===== src/rtl/node_merge_pkg.sv =====
// Shared defaults and message type for the upstream merge path.
package node_merge_pkg;

  localparam int N_CHILD_DEF = 5;
  localparam int DATA_W_DEF  = 16;
  localparam int DEPTH_DEF   = 4;
  localparam int IDX_W       = $clog2(N_CHILD_DEF);

  // One merged message: which child it came from, plus its payload.
  typedef struct packed {
    logic [IDX_W-1:0]      idx;
    logic [DATA_W_DEF-1:0] payload;
  } msg_t;

  function automatic msg_t pack_msg(input logic [IDX_W-1:0] idx,
                                    input logic [DATA_W_DEF-1:0] payload);
    msg_t m;
    m.idx     = idx;
    m.payload = payload;
    return m;
  endfunction

endpackage


===== src/rtl/node_merge_fifo.sv =====
// Synchronous FIFO holding merged messages; push is ignored when full
// and pop is ignored when empty.
module node_merge_fifo
  import node_merge_pkg::*;
#(
  parameter int W     = $bits(msg_t),
  parameter int DEPTH = DEPTH_DEF
) (
  input  logic                     clk,
  input  logic                     rst_n,
  input  logic                     push,
  input  logic [W-1:0]             wdata,
  input  logic                     pop,
  output logic [W-1:0]             rdata,
  output logic                     full,
  output logic                     empty,
  output logic [$clog2(DEPTH):0]   count
);

  localparam int AW = $clog2(DEPTH);

  logic [W-1:0]  mem [DEPTH];
  logic [AW-1:0] wr_ptr, rd_ptr;
  logic          do_push, do_pop;

  assign full    = (count == (AW+1)'(DEPTH));
  assign empty   = (count == '0);
  assign do_push = push & ~full;
  assign do_pop  = pop & ~empty;
  assign rdata   = mem[rd_ptr];

  // Pointers wrap naturally since DEPTH is a power of two; count tracks fill.
  always_ff @(posedge clk or negedge rst_n) begin
    if (!rst_n) begin
      wr_ptr <= '0;
      rd_ptr <= '0;
      count  <= '0;
    end else begin
      if (do_push) wr_ptr <= wr_ptr + AW'(1);
      if (do_pop)  rd_ptr <= rd_ptr + AW'(1);
      case ({do_push, do_pop})
        2'b10:   count <= count + (AW+1)'(1);
        2'b01:   count <= count - (AW+1)'(1);
        default: count <= count;
      endcase
    end
  end

  // Storage is not reset; validity is carried entirely by count.
  always_ff @(posedge clk) begin
    if (do_push) mem[wr_ptr] <= wdata;
  end

endmodule


===== src/rtl/node_upstream_merger.sv =====
// Merges N_CHILD child upstream streams into one parent stream using a
// round-robin arbiter feeding a small output FIFO. Each message is tagged
// with the index of the child it came from.
module node_upstream_merger
  import node_merge_pkg::*;
#(
  parameter int N_CHILD = N_CHILD_DEF,
  parameter int DATA_W  = DATA_W_DEF,
  parameter int DEPTH   = DEPTH_DEF
) (
  input  logic                               clk,
  input  logic                               rst_n,
  input  logic [N_CHILD-1:0]                 in_valid,
  input  logic [N_CHILD*DATA_W-1:0]          in_data,
  output logic [N_CHILD-1:0]                 in_ready,
  output logic                               out_valid,
  output logic [$clog2(N_CHILD)+DATA_W-1:0]  out_data,
  input  logic                               out_ready,
  output logic [$clog2(DEPTH):0]             occupancy
);

  localparam int IW    = $clog2(N_CHILD);
  localparam int MSG_W = IW + DATA_W;

  logic [N_CHILD-1:0][DATA_W-1:0] child_data;
  logic [IW-1:0]                  rr_ptr;
  logic [IW-1:0]                  gnt_idx;
  logic [IW:0]                    cand;
  logic                           found;
  logic                           push, pop;
  logic                           fifo_full, fifo_empty;

  for (genvar i = 0; i < N_CHILD; i++) begin : g_slice
    assign child_data[i] = in_data[i*DATA_W +: DATA_W];
  end

  // Pick the first valid child at or after rr_ptr, wrapping modulo N_CHILD.
  always_comb begin
    found   = 1'b0;
    gnt_idx = '0;
    cand    = '0;
    for (int k = 0; k < N_CHILD; k++) begin
      cand = {1'b0, rr_ptr} + (IW+1)'(k);
      if (cand >= (IW+1)'(N_CHILD)) cand = cand - (IW+1)'(N_CHILD);
      if (!found && in_valid[cand[IW-1:0]]) begin
        found   = 1'b1;
        gnt_idx = cand[IW-1:0];
      end
    end
  end

  // Fullness is judged before any same-cycle pop, so a pop never opens a slot
  // for a push in the same cycle. rst_n gates the grant so in_ready stays low
  // throughout reset.
  assign push = found & ~fifo_full & rst_n;
  assign pop  = out_ready & ~fifo_empty;

  // One-hot ready for the granted child only.
  always_comb begin
    in_ready = '0;
    if (push) in_ready[gnt_idx] = 1'b1;
  end

  // Advance the round-robin pointer past the winner; hold when idle.
  always_ff @(posedge clk or negedge rst_n) begin
    if (!rst_n) begin
      rr_ptr <= '0;
    end else if (push) begin
      rr_ptr <= (gnt_idx == IW'(N_CHILD-1)) ? '0 : gnt_idx + IW'(1);
    end
  end

  node_merge_fifo #(
    .W     (MSG_W),
    .DEPTH (DEPTH)
  ) u_fifo (
    .clk   (clk),
    .rst_n (rst_n),
    .push  (push),
    .wdata ({gnt_idx, child_data[gnt_idx]}),
    .pop   (pop),
    .rdata (out_data),
    .full  (fifo_full),
    .empty (fifo_empty),
    .count (occupancy)
  );

  assign out_valid = ~fifo_empty;

endmodule

===== config.mk =====
export PLATFORM = asap7
export DESIGN_NAME = node_upstream_merger
export DESIGN_NICKNAME = d
export VERILOG_FILES = /design/src/rtl/node_merge_pkg.sv /design/src/rtl/node_merge_fifo.sv /design/src/rtl/node_upstream_merger.sv
export SDC_FILE = /design/constraint.sdc
export NUM_CORES = 1
export LEC_CHECK = 0
export ABC_AREA = 1
export CELL_PAD_IN_SITES_DETAIL_PLACEMENT = 1
export CELL_PAD_IN_SITES_GLOBAL_PLACEMENT = 1
export CORE_MARGIN = 2.5
export CORE_UTILIZATION = 50
export CORNER = BC
export CTS_BUF_LIST = BUFx8_ASAP7_75t_R
export CTS_CLUSTER_DIAMETER = 5
export DETAILED_ROUTE_END_ITERATION = 10
export DONT_BUFFER_PORTS = 1
export PLACE_DENSITY = 0.9
export SYNTH_ARGS = -nofsm -noshare
export SYNTH_HDL_FRONTEND = slang
export SYNTH_SLANG_ARGS = --single-unit

===== constraint.sdc =====
# times in ps, capacitances in fF
create_clock -name clk -period 570 [get_ports clk]
set_input_delay 114 -clock clk [delete_from_list [all_inputs] [get_ports clk]]
set_output_delay 114 -clock clk [all_outputs]
set_load 0.5 [all_outputs]

==> results of run 1 <==
how the worst max path moves through the flow:
| stage | from | end | slack [ps] | cells past startpoint |
|---|---|---|---|---|
| 2_1_floorplan | in_valid[1] | in_ready[0] | 130 | 12 |
| 3_3_place_gp | rr_ptr[2]$_DFFE_PN0P_ | in_ready[3] | 100 | 12 |
| 3_5_place_dp | rr_ptr[2]$_DFFE_PN0P_ | in_ready[3] | 87 | 12 |
| 4_1_cts | rr_ptr[2]$_DFFE_PN0P_ | in_ready[3] | 40 | 12 |
| 5_1_grt | rr_ptr[2]$_DFFE_PN0P_ | in_ready[3] | 25 | 12 |
| 6_report | rr_ptr[2]$_DFFE_PN0P_ | in_ready[3] | 43 | 10 |
metrics by stage:
step           hold WS [ps]  cells  util, %  area [um2]  setup WS [ps]
4_1_cts               44.85    814    52.75       90.82          39.79
6_report              44.47    814    52.75       90.82          43.17
3_5_place_dp          44.53    798    51.48       88.63          87.40
5_1_grt               46.18    814    52.75       90.82          25.21
2_1_floorplan         42.36    743        -       89.17          129.7
3_3_place_gp          43.98    798    51.48       88.63          100.3
per-layer routing:
| metal | vias to the layer above | track usage (%) | part of all wire (%) |
|---|---|---|---|
| M7 | - | 0 | 0 |
| M6 | 0 | 0 | 0 |
| M5 | 2 | 3.111 | 5.3 |
| M4 | 70 | 5.269 | 15 |
| M3 | 355 | 14.65 | 45 |
| M2 | 3500 | 15.45 | 34 |
| M1 | 2376 | - | - |
kinds of logic (layout without fill, tap and decap cells):
group	after synthesis	in the layout	synth area share [%]
AOI/OAI and AO/OA	286	286	34.64
and+or+nand+nor	246	246	26.97
buffers and inverters	108	83	7.834
DFF	86	86	29.23
xor gates and xnor gates	7	7	1.281
other	1	10	0.04927
flip-flops by register name (all words and copies together), names as in the netlist:
name,cells
u_fifo.wr_ptr,2
u_fifo.mem,76
u_fifo.count,3
u_fifo.rd_ptr,2
rr_ptr,3
cells in the mapped netlist, drive strengths merged:
| cell type | count | area share [%] |
|---|---|---|
| AND2 | 75 | 7.4 |
| AND3 | 10 | 1.0 |
| AND5 | 1 | 0.13 |
| AO21 | 91 | 9.0 |
| AO22 | 1 | 0.15 |
| AOI21 | 100 | 13 |
| AOI22 | 2 | 0.33 |
| AOI221 | 1 | 0.23 |
| BUF | 51 | 4.9 |
| DFFASRHQN | 10 | 4.3 |
| DFFHQN | 76 | 25 |
| INV | 57 | 2.9 |
| NAND2 | 82 | 8.2 |
| NAND3 | 7 | 1.3 |
| NOR2 | 31 | 3.3 |
| NOR3 | 21 | 3.8 |
| OA21 | 9 | 1.0 |
| OAI21 | 82 | 11 |
| OR2 | 17 | 1.7 |
| OR3 | 1 | 0.099 |
| OR4 | 1 | 0.11 |
| TIEHI | 1 | 0.049 |
| XNOR2 | 1 | 0.18 |
| XOR2 | 6 | 1.1 |
cell usage in the layout, fill, tap and decap left out:
| cell type | n |
|---|---|
| NOR2x1 | 28 |
| OR3x1 | 1 |
| BUFx8 | 9 |
| NAND3x1 | 7 |
| AO21x2 | 1 |
| XNOR2x2 | 1 |
| AOI22x1 | 2 |
| AND3x1 | 7 |
| NOR3x2 | 1 |
| AND5x1 | 1 |
| OR2x2 | 17 |
| DFFHQNx1 | 76 |
| NAND2x2 | 2 |
| AND2x2 | 75 |
| OA21x2 | 9 |
| INVx3 | 3 |
| AOI221x1 | 1 |
| AO22x1 | 1 |
| INVx1 | 51 |
| AND3x2 | 3 |
| AOI21x1 | 100 |
| NOR2x2 | 3 |
| NAND2x1 | 80 |
| OR4x1 | 1 |
| INVx5 | 1 |
| TIEHIx1 | 10 |
| XOR2x1 | 1 |
| XOR2x2 | 5 |
| NOR3x1 | 20 |
| INVx6 | 2 |
| BUFx3 | 10 |
| AO21x1 | 90 |
| INVx2 | 6 |
| DFFASRHQNx1 | 10 |
| INVx4 | 1 |
| OAI21x1 | 82 |
layout make-up:
| class | count | area [um2] | area share (%) |
|---|---|---|---|
| repair buffers | 10 | 0.8748 | 0.9632 |
| flip-flops and latches | 86 | 25.95 | 28.58 |
| clock buffers | 9 | 1.575 | 1.734 |
| well taps | 96 | 2.799 | 3.082 |
| inverters | 57 | 2.610 | 2.874 |
| multi-input cells | 539 | 55.96 | 61.61 |
| clock inverters | 7 | 0.6124 | 0.6743 |
| tie cells | 10 | 0.4374 | 0.4816 |
worst max-delay path: stages (launching register included):
cell and delay, ps:
DFFASRHQNx1 79, XOR2x1 59, NAND2x1 36, NAND2x1 13, NAND3x1 18, AOI21x1 19
NAND3x1 32, NOR3x2 17, NOR2x2 35, INVx1 33, AND3x1 24
==> out/qor.txt, run 1 <==
outcome: completed
reg2reg setup slack: 105 ps
RR Endpoint: u_fifo.mem[1][3]$_DFFE_PP_
Routed WL: 2.212 mm
vias in the first global route: 6,123
Setup Skew: 2.680 ps
fmax: 1898 MHz
Req. time, crit path: 456 ps
clk slew on worst S/H paths: 15 ps
worst hold path depth: 2
die width: 18.32 um
relative slew slack: 39.68%
Crit path arrival time: 413 ps
CP max FO: 19
Clock Path Buffers: 2
Core Region: 172.2 um2
vias per inst: 7.743
unrepaired setup endpoints after global routing: false
maxcap violations: 0
I/O Pins: 116
HPWL Detailed: 1.675 mm
FF-to-FF path depth: 13
mapped cell area: 88.78 um2
crit end category: output pin
largest net degree at the start of global routing: 49
CP Class: register to output pin
die height: 18.32 um
worst slew pin tran: 193.0 ps
min-delay src: u_fifo.mem[1][18]$_DFFE_PP_
WL M2: 749 um
register area share after synthesis: 29.23%
ant diodes: 0
site row count: 48
die area: 335.8 um2
hold_buf cts: 0
setup violators final: 0
CTS tree: built
fraction of layout cells with a size suffix above 1: 20.75%
CP Launch Type: register
setup TNS: 0 ps
Routed M4 length: 337 um
DRC: 0
Final Hold Fails: 0
GRT Residual Overflow: 0
# port buffers: 0
count of cell types in the netlist: 34
yosys warns: 1
routability cong.: 0.5593
CTS H-tree depth: 3
post_cts resized: 0
Hold/Removal Path Class: register to register
Vias: 6,303
first-pass GRT wire length: 3.375 mm
Initial Util: 51.57%
First-pass DRT Iterations: 4
number of post-CTS setup repair buffers: 0
post-synthesis cell count: 734
DR WL M3: 1.006 mm
Layout area overhead: 2.299%
wire per inst: 2.717 um
Hold EP: u_fifo.mem[1][18]$_DFFE_PP_
#FFs+latches synth: 86
reg-to-reg critical path startpoint: rr_ptr[2]$_DFFE_PN0P_
Syn Area/Cell: 0.1210 um2
final period utilization: 92.43%
Root Driver: BUFx8
worst skew pair latency: 42 ps
clock sinks: 86
final-stage net count: 801
crit path time final: 526.8 ps
ANT nets after route: 0
initial detailed-routing violation count: 222
Num CTS Buffers: 9
FILL cells: 1,197
overall routing resource usage: 7.825%
max-slew violations: 0
Power of run 1 is not shown: default switching activity piles up to over one toggle a cycle in this logic, so the estimate is an artifact.
==> run 2: changes to the inputs <==
- SYNTH_HIERARCHICAL: default -> 1
- SYNTH_MINIMUM_KEEP_SIZE: default -> 0
- clock period: 570 -> 620 ps (I/O delays scaled with it)
==> run 2 against run 1 <==
  * Setup slack improved by 1.2 ps
  * Area after synthesis increased by 4.9%
  * Core utilization decreased by 0.85 points
  * First-iteration DRC count shrank 2.3%
  * Critical path depth up 1
  * Register-to-register slack better by 9 ps
  * Largest cell class unchanged
==> out/qor.txt, run 2 <==
register area share after synthesis: 27.86% (was 29.23%)
most frequent cells in the layout: 162 x AO21x1, 114 x OAI21x1, 97 x AOI21x1, 84 x INVx1, 76 x DFFHQNx1 (was 100 x AOI21x1, 90 x AO21x1, 82 x OAI21x1, 80 x NAND2x1, 76 x DFFHQNx1)
CP Class: register to output pin (unchanged)
Clock Path Buffers: 2 (unchanged)
HPWL Detailed: 1.661 mm (was 1.675 mm)
most used flip-flop cell after synthesis: DFFHQNx1 (unchanged)
FF-to-FF path depth: 12 (was 13)
WL M2: 741 um (was 749 um)
CTS tree: built (unchanged)
largest net degree at the start of global routing: 49 (unchanged)
max incr delay on CP: 77 ps (was 79 ps)
Initial Util: 51.75% (was 51.57%)
yosys warns: 33 (was 1)
Syn Area/Cell: 0.1188 um2 (was 0.1210 um2)
CTS H-tree depth: 3 (unchanged)
die width: 18.65 um (was 18.32 um)
number of post-CTS setup repair buffers: 0 (unchanged)
clk slew on worst S/H paths: 14 ps (was 15 ps)
setup ws final: 44.41 ps (was 43.17 ps)
crit-path cells: XNOR2x1 > OAI21x1 > AOI21x1 > OAI21x1 > AOI21x1 > NAND2x1 > OR4x1 > BUFx3 > NAND2x2 > NOR2x1 > AND2x2 (was XOR2x1 > NAND2x1 > NAND2x1 > NAND3x1 > AOI21x1 > NAND3x1 > NOR3x2 > NOR2x2 > INVx1 > AND3x1)
CP Launch Type: register (unchanged)
Final Hold Fails: 0 (unchanged)
final-stage net count: 841 (was 801)
setup TNS: 0 ps (unchanged)
Layout area overhead: 0.2975% (was 2.299%)
post-synthesis cell count: 784 (was 734)
Core Region: 180.0 um2 (was 172.2 um2)
hold_buf cts: 0 (unchanged)
max FFs per register: 76 (unchanged)
clock sinks: 86 (unchanged)
outcome: completed (unchanged)
first-pass GRT wire length: 3.404 mm (was 3.375 mm)
CP max FO: 19 (unchanged)
Most flops, register: u_fifo/mem (was u_fifo.mem)
Vias: 6,603 (was 6,303)
post_cts resized: 0 (unchanged)
# port buffers: 0 (unchanged)
Commonest cells post-synth: 162 x AO21x1, 114 x OAI21x1, 97 x AOI21x1, 83 x INVx1, 76 x DFFHQNx1 (was 100 x AOI21x1, 90 x AO21x1, 82 x OAI21x1, 80 x NAND2x1, 76 x DFFHQNx1)
reg-to-reg critical path startpoint: rr_ptr[0]$_DFFE_PN0P_ (was rr_ptr[2]$_DFFE_PN0P_)
top-count cell post-synth: AO21x1 (was AOI21x1)
CP max stage cell: DFFASRHQNx1 (unchanged)
min-delay src: u_fifo/mem[2][14]$_DFFE_PP_ (was u_fifo.mem[1][18]$_DFFE_PP_)
maxcap violations: 0 (unchanged)
DRC: 0 (unchanged)
mapped cell area: 93.17 um2 (was 88.78 um2)
Routed WL: 2.198 mm (was 2.212 mm)
Req. time, crit path: 496 ps (was 456 ps)
worst hold path depth: 2 (unchanged)
cell type group with the largest total delay on the critical path: simple AND/OR/NAND/NOR gates (unchanged)
die height: 18.65 um (was 18.32 um)
most common cell after layout, fill and taps aside: AO21x1 (was AOI21x1)
#FFs+latches synth: 86 (unchanged)
pre-CTS setup slack: 101.1 ps (was 87.40 ps)
ANT nets after route: 0 (unchanged)
I/O Pins: 116 (unchanged)
die area: 347.8 um2 (was 335.8 um2)
Crit path arrival time: 452 ps (was 413 ps)
worst skew pair latency: 41 ps (was 42 ps)
routability cong.: 0.5272 (was 0.5593)
Num CTS Buffers: 9 (unchanged)
Routed M4 length: 370 um (was 337 um)
reg2reg setup slack: 114 ps (was 105 ps)
fraction of layout cells with a size suffix above 1: 9.367% (was 20.75%)
Hold/Removal Path Class: register to register (unchanged)
GRT Residual Overflow: 0 (unchanged)
Top Metal Used: M5
count of cell types in the netlist: 30 (was 34)
synth top area cells: DFFHQNx1 24%, AO21x1 15%, OAI21x1 14%, AOI21x1 12%, NAND2x1 5.1% (was DFFHQNx1 25%, AOI21x1 13%, OAI21x1 11%, AO21x1 8.9%, NAND2x1 7.9%)
ant diodes: 0 (unchanged)
unrepaired setup endpoints after global routing: false (unchanged)
First-pass DRT Iterations: 4 (unchanged)
fraction of synthesized cell area taken by the top area cell type: 23.79% (was 24.96%)
RR Endpoint: u_fifo/mem[1][0]$_DFFE_PP_ (was u_fifo.mem[1][3]$_DFFE_PP_)
worst slew pin tran: 213.3 ps (was 193.0 ps)
Root Driver: BUFx8 (unchanged)
Setup Skew: 2.772 ps (was 2.680 ps)
crit path time final: 575.6 ps
Regs by FF count: u_fifo/mem (76), rr_ptr (3), u_fifo/count (3) (was u_fifo.mem (76), rr_ptr (3), u_fifo.count (3))
crit end category: output pin (unchanged)
max-slew violations: 0 (unchanged)
Hold EP: u_fifo/mem[2][14]$_DFFE_PP_ (was u_fifo.mem[1][18]$_DFFE_PP_)
relative slew slack: 33.36% (was 39.68%)
site row count: 49 (was 48)
DR WL M3: 1.010 mm (was 1.006 mm)
setup violators final: 0 (unchanged)
wire per inst: 2.568 um (was 2.717 um)
vias in the first global route: 6,432 (was 6,123)
initial detailed-routing violation count: 217 (was 222)
final period utilization: 92.84%
critical path depth: 11 (was 10)
Worst Path Buf+Inv: 1 (unchanged)
FFs w/ async S/R, synth: 11.63% (unchanged)
vias per inst: 7.714 (was 7.743)
fmax: 1737 MHz
leading area contributor after synthesis: DFFHQNx1 (unchanged)
overall routing resource usage: 7.625% (was 7.825%)
[run 2: worst max path at each step]
stage / endpoint / slack (ps) / from
floorplan: in_ready[4] / 162 / in_valid[1]
global placement: in_ready[0] / 112 / rr_ptr[0]$_DFFE_PN0P_
detailed placement: in_ready[0] / 101 / rr_ptr[0]$_DFFE_PN0P_
CTS: in_ready[0] / 54 / rr_ptr[0]$_DFFE_PN0P_
global route: in_ready[0] / 27 / rr_ptr[0]$_DFFE_PN0P_
finish: in_ready[0] / 44 / rr_ptr[0]$_DFFE_PN0P_
[run 2: final cells by class]
class | instances | area (um2)
timing repair buffer | 7 | 0.6124
clock inverter | 7 | 0.8019
multi-input combinational | 546 | 56.96
sequential | 86 | 25.95
clock buffer | 9 | 1.575
fill | 1226 | 86.59
tie | 10 | 0.4374
inverter | 93 | 4.243
tap | 98 | 2.858
[run 2: metal layers]
metal,global-route usage (%),vias to the layer above
M5,2.212,0
M3,14.41,375
M6,0,0
M1,-,2544
M4,5.617,53
M2,15.18,3631
M7,0,-
[run 2: worst reg2reg max path, delay by kind of cell (launching register included)]
family	cells	stage delay (ps)
AO/OA/AOI/OAI	4	86
XOR/XNOR	1	79
flip-flops	1	77
AND/OR/NAND/NOR	7	250
[run 2: cells by family (layout without fill, tap and decap cells)]
family / count (synthesis) / after routing / synth area share (%)
DFF: 86 / 86 / 27.86
buffers and inverters: 150 / 116 / 10.91
and+or+nand+nor: 159 / 159 / 17.17
xor gates and xnor gates: 11 / 11 / 1.909
other: 2 / 10 / 0.09390
AOI/OAI and AO/OA: 376 / 376 / 42.07
[run 2: stage by stage]
stage,cells,area (um2),utilization [%],hold WS (ps)
floorplan,792,93.52,-,41.59
global placement,840,91.07,50.58,42.27
detailed placement,840,91.07,50.58,42.73
CTS,856,93.44,51.90,43.10
global route,856,93.44,51.90,44.28
finish,856,93.44,51.90,43.00
Power of run 2 is left out for the same reason.
